<file path="src/rtl/axi_arbiter.sv">
// Two-master to one-slave AXI4 arbiter (IFU read-only, LSU read/write).
// One outstanding single-beat transaction, round-robin granted per transaction.
module axi_arbiter (
    input  logic        clk,
    input  logic        reset,
    input  logic        m0_arvalid,
    output logic        m0_arready,
    input  logic [31:0] m0_araddr,
    input  logic [2:0]  m0_arsize,
    output logic        m0_rvalid,
    input  logic        m0_rready,
    output logic [31:0] m0_rdata,
    output logic [1:0]  m0_rresp,
    input  logic        m1_arvalid,
    output logic        m1_arready,
    input  logic [31:0] m1_araddr,
    input  logic [2:0]  m1_arsize,
    output logic        m1_rvalid,
    input  logic        m1_rready,
    output logic [31:0] m1_rdata,
    output logic [1:0]  m1_rresp,
    input  logic        m1_awvalid,
    output logic        m1_awready,
    input  logic [31:0] m1_awaddr,
    input  logic [2:0]  m1_awsize,
    input  logic        m1_wvalid,
    output logic        m1_wready,
    input  logic [31:0] m1_wdata,
    input  logic [3:0]  m1_wstrb,
    output logic        m1_bvalid,
    input  logic        m1_bready,
    output logic [1:0]  m1_bresp,
    output logic        s_arvalid,
    input  logic        s_arready,
    output logic [31:0] s_araddr,
    output logic [3:0]  s_arid,
    output logic [7:0]  s_arlen,
    output logic [2:0]  s_arsize,
    output logic [1:0]  s_arburst,
    input  logic        s_rvalid,
    output logic        s_rready,
    input  logic [31:0] s_rdata,
    input  logic [1:0]  s_rresp,
    input  logic        s_rlast,
    input  logic [3:0]  s_rid,
    output logic        s_awvalid,
    input  logic        s_awready,
    output logic [31:0] s_awaddr,
    output logic [3:0]  s_awid,
    output logic [7:0]  s_awlen,
    output logic [2:0]  s_awsize,
    output logic [1:0]  s_awburst,
    output logic        s_wvalid,
    input  logic        s_wready,
    output logic [31:0] s_wdata,
    output logic [3:0]  s_wstrb,
    output logic        s_wlast,
    input  logic        s_bvalid,
    output logic        s_bready,
    input  logic [1:0]  s_bresp,
    input  logic [3:0]  s_bid
);

    typedef enum logic [1:0] {IDLE, RD0, RD1, WR} state_t;

    state_t state, state_nx;
    logic   addr_done, addr_done_nx;
    logic   wdat_done, wdat_done_nx;
    logic   last_grant, last_grant_nx;
    logic   req0, req1;
    logic   unused;

    assign unused = ^{s_rlast, s_rid, s_bid};
    assign req0   = m0_arvalid;
    assign req1   = m1_arvalid | m1_awvalid;

    always_ff @(posedge clk or posedge reset) begin
        if (reset) begin
            state      <= IDLE;
            addr_done  <= 1'b0;
            wdat_done  <= 1'b0;
            last_grant <= 1'b1;
        end else begin
            state      <= state_nx;
            addr_done  <= addr_done_nx;
            wdat_done  <= wdat_done_nx;
            last_grant <= last_grant_nx;
        end
    end

    always_comb begin
        state_nx      = state;
        addr_done_nx  = addr_done;
        wdat_done_nx  = wdat_done;
        last_grant_nx = last_grant;
        m0_arready = 1'b0;
        m0_rvalid  = 1'b0;
        m0_rdata   = 32'h0;
        m0_rresp   = 2'b00;
        m1_arready = 1'b0;
        m1_rvalid  = 1'b0;
        m1_rdata   = 32'h0;
        m1_rresp   = 2'b00;
        m1_awready = 1'b0;
        m1_wready  = 1'b0;
        m1_bvalid  = 1'b0;
        m1_bresp   = 2'b00;
        s_arvalid  = 1'b0;
        s_araddr   = 32'h0;
        s_arid     = 4'h0;
        s_arlen    = 8'h0;
        s_arsize   = 3'h0;
        s_arburst  = 2'b00;
        s_rready   = 1'b0;
        s_awvalid  = 1'b0;
        s_awaddr   = 32'h0;
        s_awid     = 4'h0;
        s_awlen    = 8'h0;
        s_awsize   = 3'h0;
        s_awburst  = 2'b00;
        s_wvalid   = 1'b0;
        s_wdata    = 32'h0;
        s_wstrb    = 4'h0;
        s_wlast    = 1'b0;
        s_bready   = 1'b0;
        unique case (state)
            IDLE: begin
                // on a tie, the master that did not win last time goes
                if (req1 && (!req0 || !last_grant)) begin
                    state_nx      = m1_arvalid ? RD1 : WR;
                    last_grant_nx = 1'b1;
                end else if (req0) begin
                    state_nx      = RD0;
                    last_grant_nx = 1'b0;
                end
            end
            RD0: begin
                s_arvalid  = m0_arvalid & ~addr_done;
                m0_arready = s_arready & ~addr_done;
                s_araddr   = m0_araddr;
                s_arsize   = m0_arsize;
                s_arburst  = 2'b01;
                s_rready   = m0_rready;
                m0_rvalid  = s_rvalid;
                m0_rdata   = s_rdata;
                m0_rresp   = s_rresp;
                if (m0_arvalid && s_arready && !addr_done)
                    addr_done_nx = 1'b1;
                if (s_rvalid && m0_rready) begin
                    state_nx     = IDLE;
                    addr_done_nx = 1'b0;
                    wdat_done_nx = 1'b0;
                end
            end
            RD1: begin
                s_arvalid  = m1_arvalid & ~addr_done;
                m1_arready = s_arready & ~addr_done;
                s_araddr   = m1_araddr;
                s_arsize   = m1_arsize;
                s_arid     = 4'h1;
                s_arburst  = 2'b01;
                s_rready   = m1_rready;
                m1_rvalid  = s_rvalid;
                m1_rdata   = s_rdata;
                m1_rresp   = s_rresp;
                if (m1_arvalid && s_arready && !addr_done)
                    addr_done_nx = 1'b1;
                if (s_rvalid && m1_rready) begin
                    state_nx     = IDLE;
                    addr_done_nx = 1'b0;
                    wdat_done_nx = 1'b0;
                end
            end
            WR: begin
                s_awvalid  = m1_awvalid & ~addr_done;
                m1_awready = s_awready & ~addr_done;
                s_awaddr   = m1_awaddr;
                s_awsize   = m1_awsize;
                s_awid     = 4'h1;
                s_awburst  = 2'b01;
                s_wvalid   = m1_wvalid & ~wdat_done;
                m1_wready  = s_wready & ~wdat_done;
                s_wdata    = m1_wdata;
                s_wstrb    = m1_wstrb;
                s_wlast    = 1'b1;
                s_bready   = m1_bready;
                m1_bvalid  = s_bvalid;
                m1_bresp   = s_bresp;
                if (m1_awvalid && s_awready && !addr_done)
                    addr_done_nx = 1'b1;
                if (m1_wvalid && s_wready && !wdat_done)
                    wdat_done_nx = 1'b1;
                if (s_bvalid && m1_bready) begin
                    state_nx     = IDLE;
                    addr_done_nx = 1'b0;
                    wdat_done_nx = 1'b0;
                end
            end
            default: ;
        endcase
    end

endmodule

</file>
<file path="config.mk">
export PLATFORM = ihp-sg13g2
export DESIGN_NAME = axi_arbiter
export DESIGN_NICKNAME = d
export VERILOG_FILES = /design/src/rtl/axi_arbiter.sv
export SDC_FILE = /design/constraint.sdc
export NUM_CORES = 1
export LEC_CHECK = 0
export ABC_AREA = 1
export ABC_CLOCK_PERIOD_IN_PS = 1200
export BUFFER_PORTS_ARGS = -buffer_cell sg13g2_buf_2
export CORE_MARGIN = 24
export CORE_UTILIZATION = 29
export DETAILED_ROUTE_END_ITERATION = 8
export PLACE_DENSITY = 0.86
export SYNTH_ARGS = -nofsm -noshare
export SYNTH_HDL_FRONTEND = slang
export SYNTH_SLANG_ARGS = --single-unit
</file>
<file path="constraint.sdc">
create_clock -name clk -period 1.2 [get_ports clk]
set_clock_uncertainty 0.05 [all_clocks]
set_input_delay 0 -clock clk [delete_from_list [all_inputs] [get_ports clk]]
set_output_delay 0 -clock clk [all_outputs]
set_load 0.02 [all_outputs]
</file>
======== Word level (Yosys, flattened, before mapping) ========
Cells that the tools add are included.
storage, ports and cells
  word-level logic and storage cells ...... 99
  flip-flop bits (word level) ............. 5
  output and inout port bits .............. 217
  input port bits ......................... 200
operators by class
  muxes and demuxes ....................... 49
  equal/unequal tests ..................... 11
  reduce and logical (&&, ||, !) cells .... 25
  bitwise operators ....................... 10
operator list
  kind                                                             count
  32-bit two-way mux                                               4
  32-bit case mux with 2 select lines                              1
  1-bit two-way mux                                                28
  2-bit two-way mux                                                8
  3-bit inequality test, second input constant                     5
  1-bit logical AND                                                12
  4-bit AND reduction                                              3
  2-bit case mux with 4 select lines                               1
  1-bit AND                                                        7
  2-bit inequality test, second input constant                     3
  1-bit case mux with 3 select lines                               2
  3-bit case mux with 2 select lines                               1
  2-bit == test, second input constant                             2
  1-bit logical NOT                                                4
  4-bit two-way mux                                                1
  1-bit case mux with 2 select lines                               2
  3-bit two-way mux                                                1
  3-bit nonzero test                                               1
  2-bit by 1-bit == test with 1-bit output, second input constant  1
  2-bit logical NOT                                                1
  1-bit inverter                                                   2
  2-bit AND reduction                                              1
  2-bit nonzero test                                               1
  2-bit OR reduction                                               1
  2 further kinds                                                  2

======== Depth between registers and ports, before layout ========
Gate-level depths: netlist of the first run.
  word-level depth ........................ 5
  mapped depth ............................ 8
  mapped depth without buffers ............ 8

======== Worst setup path after synthesis of the first run ========
OpenSTA, ideal clock, no wires.
  kind .................................... register to register
  from .................................... register state[1]
  to ...................................... register addr_done
  clock period less this slack ............ 912 ps
  setup time .............................. 118 ps
  path buffers ............................ 0
  required time ........................... 1,032 ps
  slack ................................... 288 ps
  arrival time ............................ 744 ps
  stages on the path, launching flop included .. 9
  cell sequence ........................... dfrbpq_1 > inv_4 > nor2_2 > nand2_2 > nor2_2 > nor2_2 > nand2_2 > nand2_2 > nand2_2
between the ends
  longest elaborated chain between the ends .. 3
  elaborated cells on any way between the ends .. 9
  classes of those cells .................. eq/ne: 6; mux: 1; reduce/logical: 2
RTL lines
  what                                                                          line  RTL
  start, declared                                                               66    state_t state, state_nx;
  start signal, assigned                                                        84    state <= state_nx;
  2-bit == test or 2-bit by 1-bit == test with 1-bit output (tied branches)     126   unique case (state)
  3-bit inequality test (no source line) or 3-bit nonzero test (tied branches)  --
  4-bit AND reduction (no source line)                                          --
  end signal, assigned                                                          85    addr_done <= addr_done_nx;
  end, declared                                                                 67    logic addr_done, addr_done_nx;
Parallel ways exist; a longest one is shown, timed or not.
A chain may end at the register's enable or synchronous reset.

======== Worst setup path in the final report of the first run ========
  from .................................... register state[1]
  to ...................................... output m1_rdata[27]
between the ends
  longest elaborated chain between the ends .. 2
RTL lines
  what                line  RTL
  2-bit == test       126
  32-bit two-way mux  126
  end, declared       20    output logic [31:0] m1_rdata,
Every way passes these cells.

==> results.toml, run 1 <==
[cts]
clkLatencyLatePin_ns = 0.16
cts_root_buffer = "buf_4"
numCtsBuffers = 3
cts_sinks = 5
cts_tree = "done"
clk_pin_slew_ns = 0.03
clock_path_buffers = 2
htree_num_levels = 1

[place]
io_buffers = 383
dp_cells = 807
dp_hpwl_mm = 21.80
globalplace.congestion = 0.6383
dpl_cell_area_um2 = 6965

[synth]
yosys_warnings = 1
synth_top_area_cell = "nor2b_1"
synth_commonest_cells = "inv_1 (80), nor2_1 (80), nor2b_1 (77), nand2_1 (46), o21ai_1 (37)"
ys_seq_elements = 5
synth_area_um2 = 3447
synth_ff_type = "dfrbpq_1"
synthTopCellsByArea = "nor2b_1 (20%), nor2_1 (17%), inv_1 (13%)"
synth_top_area_share_pct = 20.26
yosysUniqueCellTypes = 21
ys_seq_area_share_pct = 7.105
avgSynthCellArea_um2 = 8.429
netlist_instances = 409

[routing]
dr_wl_metal4_um = 281
postRouteWirelength_mm = 23.42
wirelength_metal2_mm = 13.64
avgRoutedWirePerCell_um = 28.74
metal3_length_mm = 9.497
top_layer = "Metal4"
vias_per_cell = 4.491
drtIter0Drc = 130
drt-pass1-iter-count = 4
vias = 3660
drc = 0
antenna_left = 0

[final_layout]
final_area_um2 = 7067
area_delta_synth_final_pct = 105.0
final_cells = 815
antenna_cells = 0
nets = 1016
drive_gt1_share_pct = 51.17

[timing]
finalSetupViolCount = 0
holdWs_ns = 0.05418
tightest_slew_ns = 0.1515
hold_viol_final = 0
rsz0062_at_grt = "false"
finalCriticalPeriod_ns = 1.103
tns_ns = 0
drv_fanout = 0
max_slew_margin_pct = 93.96
final.period_utilization_pct = 91.90
maxClockFrequency_mhz = 906.8
slew_viol_final = 0

[global_routing]
grt_max_degree = 9
antenna_found_initial = 0
grt_pass1_vias = 3577
grt_pass1_wl_mm = 30.50
grt-ovfl-total = 0
grtUsageTotal_pct = 11.73

[worst_setup_path]
path_class = "reg2out"
critPathMaxFanout = 8
crit_required_ns = 1.15
critPathArrivalTime_ns = 1.05
critPathLaunchType = "flop"
critPathCaptureType = "primary output"

[floorplanning]
coreArea_um2 = 11530
start_util_pct = 29.89
n_tap_cell = 0
die_h_um = 157.0
die-area_um2 = 24660
row_count = 28
io_pins = 417
dieWidth_um = 157.0

[power_and_ir_drop]
ir_worst_vdd_mv = 6.453
leakage_nw = 325.5
powerDensity_nw_per_um2 = 757.9

[min_path]
worstHoldPathType = "in2reg"

[status]
outcome = "finished clean"

[job]
maxCapViolations = 0
flip-flops by register name, indices dropped and copies added (netlist names):
signal / count
last_grant: 1
wdat_done: 1
addr_done: 1
state: 2
power breakdown:
| part | switching (mW) | internal [mW] |
|---|---|---|
| combinational | 3.07 | 1.75 |
| sequential | 0.0444 | 0.345 |
| clock | 0.0508 | 0.0936 |
| total | 3.16 | 2.19 |
metrics by stage:
| stage | power, mW | setup WS (ns) | utilization, % |
|---|---|---|---|
| 2_1_floorplan | 3.135 | 0.2877 | - |
| 3_3_place_gp | 5.104 | 0.2014 | 60.40 |
| 3_5_place_dp | 5.146 | 0.1778 | 60.40 |
| 4_1_cts | 5.319 | 0.01344 | 61.00 |
| 5_1_grt | 5.749 | 0.01160 | 61.28 |
| 6_report | 5.356 | 0.09720 | 61.28 |
critical path, cell delays in order (launching register included):
cell	delay (ns)
dfrbpq_2	0.22
inv_4	0.03
nor2_2	0.11
inv_4	0.07
buf_4	0.10
buf_1	0.13
nor2_1	0.11
buf_2	0.13
final timing paths:
path,slack [ns],end,start,depth (start not counted)
worst min register to register,0.26,addr_done$_DFFE_PP0P_,addr_done$_DFFE_PP0P_,2
worst min-delay path,0.05,wdat_done$_DFFE_PP0P_,m1_wvalid,5
worst max register to register,0.25,addr_done$_DFFE_PP0P_,state[1]$_DFFE_PP0P_,9
min in group asynchronous,0.10,state[0]$_DFFE_PP0P_,reset,2
worst max-delay path,0.1,m1_rdata[27],state[1]$_DFFE_PP0P_,7
max in group asynchronous,0.98,state[1]$_DFFE_PP0P_,reset,2
final cells by class:
cell class	instances	area, µm²
Clock buffer	3	43.55
Fill cell	729	4465
Clock inverter	1	5.443
Tie cell	24	174.2
Inverter	84	471.7
Sequential cell	5	248.6
Timing Repair Buffer	427	3839
Multi-Input combinational cell	271	2284
cells by family after synthesis:
family / count (synthesis) / synth area share [%]
and+or+nand+nor: 229 / 55.00
AOI/OAI and AO/OA: 42 / 11.26
buffers and inverters: 132 / 26.42
other: 1 / 0.2105
DFF: 5 / 7.105
placed cells by master (no fill, tap or decap):
| cell type | instances |
|---|---|
| a21o_1 | 1 |
| a21oi_1 | 2 |
| a22oi_1 | 2 |
| and3_1 | 4 |
| buf_1 | 35 |
| buf_2 | 387 |
| buf_4 | 7 |
| dfrbpq_1 | 3 |
| dfrbpq_2 | 2 |
| dlygate4sd3_1 | 1 |
| inv_1 | 81 |
| inv_2 | 2 |
| inv_4 | 2 |
| nand2_1 | 46 |
| nand2_2 | 9 |
| nand3_1 | 4 |
| nand4_1 | 1 |
| nor2_1 | 80 |
| nor2_2 | 8 |
| nor2b_1 | 77 |
| o21ai_1 | 37 |
| tielo | 24 |
routing by layer:
| metal | GRT usage, % | up-vias |
|---|---|---|
| Metal5 | 0 | - |
| Metal4 | 0 | 0 |
| Metal3 | 17.48 | 50 |
| Metal2 | 31.00 | 1666 |
| Metal1 | - | 1944 |
timing repair:
item | 4_1_cts | 5_1_grt
resized for setup | 2 | 4
pin swaps | 0 | 1
hold endpoints to repair | 1 | 0
cloned | 0 | 0
setup buffers | 0 | 3
hold buffers | 1 | 0
endpoints found under the setup margin | 4 | 63
Power figures use the tool's default switching activity.
==> inputs of run 2 (changes only) <==
--- a/config.mk
+++ b/config.mk
@@ -11,7 +11,7 @@
 export CORE_MARGIN = 24
 export CORE_UTILIZATION = 29
 export DETAILED_ROUTE_END_ITERATION = 8
-export PLACE_DENSITY = 0.86
+export PLACE_DENSITY_LB_ADDON = 0.15
 export SYNTH_ARGS = -nofsm -noshare
 export SYNTH_HDL_FRONTEND = slang
 export SYNTH_SLANG_ARGS = --single-unit
==> run 2 against run 1 <==
Design area is 0.33% higher. Critical path depth stayed put. First-iteration DRC count is 51% higher. Global-route usage is 0.31 points higher. Hold slack worse by 0.049 ns. Count of clock-buffer cells in the layout stayed put. Clock power is 6% lower. Sequential power hardly changed. Largest power group unchanged.
==> results.toml, run 2 (synthesis results as in run 1) <==
[status]
outcome = "finished clean"

[timing]
finalSetupViolCount = 0
finalCriticalPeriod_ns = 1.121
maxClockFrequency_mhz = 892.3
final.period_utilization_pct = 93.40
rsz0062_at_grt = "false"
tightest_slew_ns = 0.1616
slew_viol_final = 0
postLayoutSetupSlackWorst_ns = 0.07925
holdWs_ns = 0.004885
tns_ns = 0
hold_viol_final = 0
drv_fanout = 0
max_slew_margin_pct = 93.56

[cts]
cts_root_buffer = "buf_4"
ctsHoldBuffers = 0
htree_num_levels = 1
numCtsBuffers = 3
cts_sinks = 5
clk_pin_slew_ns = 0.03
cts_tree = "done"
clock_path_buffers = 2
clkLatencyLatePin_ns = 0.15

[routing]
drt-pass1-iter-count = 4
vias = 3776
metal3_length_mm = 9.780
wirelength_metal2_mm = 13.53
vias_per_cell = 4.605
drc = 0
drtIter0Drc = 196
antenna_left = 0
postRouteWirelength_mm = 24.04
avgRoutedWirePerCell_um = 29.32
dr_wl_metal4_um = 726

[power_and_ir_drop]
leakage_nw = 322.6
powerDensity_nw_per_um2 = 763.6
ir_worst_vdd_mv = 8.928

[final_layout]
antenna_cells = 0
most-common-layout-cells = "buf_2 (388), inv_1 (81), nor2_1 (80)"
max_flop_register = "state"
area_delta_synth_final_pct = 105.7
nets = 1021
final_cells = 820
largest_reg_flops = 2
drive_gt1_share_pct = 50.73
final_common_cell = "buf_2"

[floorplanning]
die_h_um = 157.0
start_util_pct = 29.89
dieWidth_um = 157.0
n_tap_cell = 0
die-area_um2 = 24660
coreArea_um2 = 11530
io_pins = 417
row_count = 28

[place]
globalplace.congestion = 0.6658
dp_hpwl_mm = 22.43
io_buffers = 383
dp_slack_ns = 0.1927
dp_cells = 811

[global_routing]
antenna_found_initial = 0
grtUsageTotal_pct = 12.04
grt_pass1_vias = 3584
grt-ovfl-total = 0
grt_pass1_wl_mm = 31.27
grt_max_degree = 9

[worst_setup_path]
r2r_cells = 9
reg2reg_to = "addr_done$_DFFE_PP0P_"
critPathLaunchType = "flop"
critPathMaxFanout = 8
endpoint = "s_araddr[11]"
crit_required_ns = 1.15
path_class = "reg2out"
critPathArrivalTime_ns = 1.07
r2r-start = "state[0]$_DFFE_PP0P_"
startpoint = "state[1]$_DFFE_PP0P_"
rrSetupSlack_ns = 0.18
critPathCaptureType = "primary output"

[job]
maxCapViolations = 0

[min_path]
worstHoldPathType = "in2reg"
-- run 2: changes by cell type in the layout (fill, tap and decap cells not counted), sizes merged --
cell	delta
buf	+6
dlygate4sd3	-1
-- run 2: area by class of cell --
class,instances,area (µm²)
Sequential cell,5,248.6
Multi-Input combinational cell,271,2284
Fill cell,726,4442
Timing Repair Buffer,432,3863
Inverter,84,471.7
Tie cell,24,174.2
Clock buffer,3,43.55
Clock inverter,1,5.443
-- run 2: what timing repair did --
item                       in CTS  in global routing
hold endpoints to repair        0                  0
setup buffers                   0                  5
resized for setup               0                  5
setup endpoints to repair       0                 59
-- run 2: worst min path at each step --
| stage | startpoint | endpoint | cells after the start |
|---|---|---|---|
| floorplan | s_bresp[0] | m1_bresp[0] | 1 |
| global placement | m0_arvalid | last_grant$_DFFE_PP1P_ | 3 |
| detailed placement | m1_awaddr[1] | s_awaddr[1] | 3 |
| CTS | m0_arvalid | last_grant$_DFFE_PP1P_ | 3 |
| global route | m0_arvalid | last_grant$_DFFE_PP1P_ | 3 |
| finish | m0_arvalid | last_grant$_DFFE_PP1P_ | 3 |
-- run 2: worst max-delay path: stages, from the launching register on --
cell      delay, ns
dfrbpq_2       0.22
inv_4          0.04
nor2_2         0.10
inv_4          0.06
buf_2          0.11
buf_1          0.12
o21ai_1        0.13
buf_2          0.14
-- run 2: metal layers --
metal / share of wire (%) / vias to the layer above / global-route usage (%)
Metal2: 56 / 1731 / 31.62
Metal5: 0 / - / 0
Metal3: 41 / 86 / 17.92
Metal4: 3.0 / 0 / 0.2623
Metal1: - / 1959 / -
-- run 2: power by group --
part           switching [mW]  internal (mW)  total [mW]
clock                  0.0424         0.0933       0.136
combinational            3.11           1.78        4.89
sequential             0.0476          0.345       0.393
total                    3.20           2.22        5.41
-- run 2: metrics by stage --
step | utilization, % | area [µm²] | power, mW
6_report | 61.49 | 7091 | 5.415
5_1_grt | 61.49 | 7091 | 5.794
4_1_cts | 60.98 | 7033 | 5.336
3_5_place_dp | 60.56 | 6984 | 5.181
3_3_place_gp | 60.56 | 6984 | 5.120
2_1_floorplan | - | 3614 | 3.135
==> inputs of run 3 (changes only) <==
--- a/config.mk
+++ b/config.mk
@@ -8,6 +8,7 @@
 export ABC_AREA = 1
 export ABC_CLOCK_PERIOD_IN_PS = 1200
 export BUFFER_PORTS_ARGS = -buffer_cell sg13g2_buf_2
+export CORE_ASPECT_RATIO = 2
 export CORE_MARGIN = 24
 export CORE_UTILIZATION = 29
 export DETAILED_ROUTE_END_ITERATION = 8
==> run 3 against run 2 <==
Critical path type unchanged. Core utilization decreased by 0.75 points. Global-route usage is essentially flat. Die area up 2.6%. Largest cell class unchanged. Largest power group unchanged. Count of clock-buffer cells in the layout unchanged.
==> results.toml, run 3 (synthesis results as in run 1) <==
[place]
dp_hpwl_mm = 22.14
io_buffers = 383
dp_slack_ns = 0.1516
globalplace.congestion = 0.6816

[timing]
final.period_utilization_pct = 90.60
tns_ns = 0
tightest_slew_ns = 0.1647
max_slew_margin_pct = 93.43
finalSetupViolCount = 0
hold_viol_final = 0
drv_fanout = 0
postLayoutSetupSlackWorst_ns = 0.1128
slew_viol_final = 0
rsz0062_at_grt = "false"
maxClockFrequency_mhz = 919.8
finalCriticalPeriod_ns = 1.087

[worst_setup_path]
critPathLaunchType = "flop"
crit_required_ns = 1.15
critPathArrivalTime_ns = 1.04
critPathCaptureType = "primary output"
r2r_cells = 9
path_class = "reg2out"
critPathMaxFanout = 7

[final_layout]
antenna_cells = 0
most-common-layout-cells = "buf_2 (394), inv_1 (81), nor2_1 (80)"
nFillCells = 748
largest_reg_flops = 2
max_flop_register = "state"
final_common_cell = "buf_2"
area_delta_synth_final_pct = 104.6
drive_gt1_share_pct = 51.54
nets = 1014

[global_routing]
grtUsageTotal_pct = 12.03
grt_pass1_vias = 3568
grt_max_degree = 9
grt-ovfl-total = 0
grt_pass1_wl_mm = 31.51
antenna_found_initial = 0

[cts]
clock_path_buffers = 2
htree_num_levels = 1
clkLatencyLatePin_ns = 0.12
ctsHoldBuffers = 0
numCtsBuffers = 3
clk_pin_slew_ns = 0.02
cts_sinks = 5
cts_tree = "done"
cts_root_buffer = "buf_8"

[power_and_ir_drop]
powerDensity_nw_per_um2 = 768.5
ir_worst_vdd_mv = 9.405
leakage_nw = 329.1

[routing]
postRouteWirelength_mm = 23.77
antenna_left = 0
drt-pass1-iter-count = 4
vias = 3632
avgRoutedWirePerCell_um = 29.24
drc = 0
drtIter0Drc = 126
vias_per_cell = 4.467

[floorplanning]
coreArea_um2 = 11610
start_util_pct = 29.69
die-area_um2 = 25290
row_count = 40
dieWidth_um = 125.1
io_pins = 417
n_tap_cell = 0
die_h_um = 202.2

[status]
outcome = "finished clean"

[min_path]
worstHoldPathCells = 3
worstHoldPathType = "in2reg"

[job]
maxCapViolations = 0
==> run 3: changes by cell type in the layout (fill, tap and decap cells not counted), sizes merged <==
cell	before	now
buf	435	428
==> run 3: area by class of cell <==
type                            instances  area, µm²  area share, %
Sequential cell                         5      246.8          3.499
Clock buffer                            3      70.76          1.003
Multi-Input combinational cell        271       2284          32.39
Inverter                               84      471.7          6.689
Clock inverter                          1      5.443        0.07718
Tie cell                               24      174.2          2.470
Timing Repair Buffer                  425       3799          53.87
==> run 3: report_power, final <==
part	internal, mW	switching (mW)	total (mW)
logic	1.72	3.07	4.79
registers	0.343	0.0447	0.387
clock network	0.186	0.0596	0.245
==> run 3: stage by stage <==
| stage | utilization, % | hold slack (ns) | power (mW) | instances | instance area [µm²] |
|---|---|---|---|---|---|
| after floorplan | - | 0.04652 | 3.135 | 432 | 3614 |
| after global placement | 59.72 | 0.1592 | 5.070 | 806 | 6935 |
| after detailed placement | 59.72 | 0.1644 | 5.127 | 806 | 6935 |
| after CTS | 60.38 | 0.04146 | 5.387 | 810 | 7011 |
| after global routing | 60.73 | 0.05790 | 5.809 | 813 | 7053 |
| final | 60.73 | 0.04003 | 5.420 | 813 | 7053 |
==> run 3: repair_timing <==
action                     in CTS  in global routing
setup endpoints to repair       0                 53
setup buffers                   0                  3
resized for setup               0                 11
==> run 3: final timing paths <==
kind / start / slack, ns / endpoint
worst max-delay path: state[0]$_DFFE_PP0P_ / 0.11 / s_araddr[31]
worst min-delay path: m0_arvalid / 0.04 / last_grant$_DFFE_PP1P_
worst max register to register: state[0]$_DFFE_PP0P_ / 0.21 / state[0]$_DFFE_PP0P_
worst min register to register: addr_done$_DFFE_PP0P_ / 0.25 / addr_done$_DFFE_PP0P_
max in group asynchronous: reset / 0.94 / addr_done$_DFFE_PP0P_
min in group asynchronous: reset / 0.14 / state[1]$_DFFE_PP0P_
==> run 3: critical path, cell delays in order, from the launching register on <==
cell and delay [ns]:
dfrbpq_1 0.23, inv_1 0.06, nor2_2 0.10, buf_2 0.14, buf_1 0.13, nand2_1 0.07
o21ai_1 0.05, buf_2 0.13
==> run 3: metal layers <==
| metal | wire length, µm | global-route usage [%] | vias to the layer above |
|---|---|---|---|
| Metal1 | - | - | 1946 |
| Metal2 | 11550 | 27.64 | 1632 |
| Metal3 | 11900 | 21.09 | 54 |
| Metal4 | 321 | 0 | 0 |
| Metal5 | 0 | 0 | - |
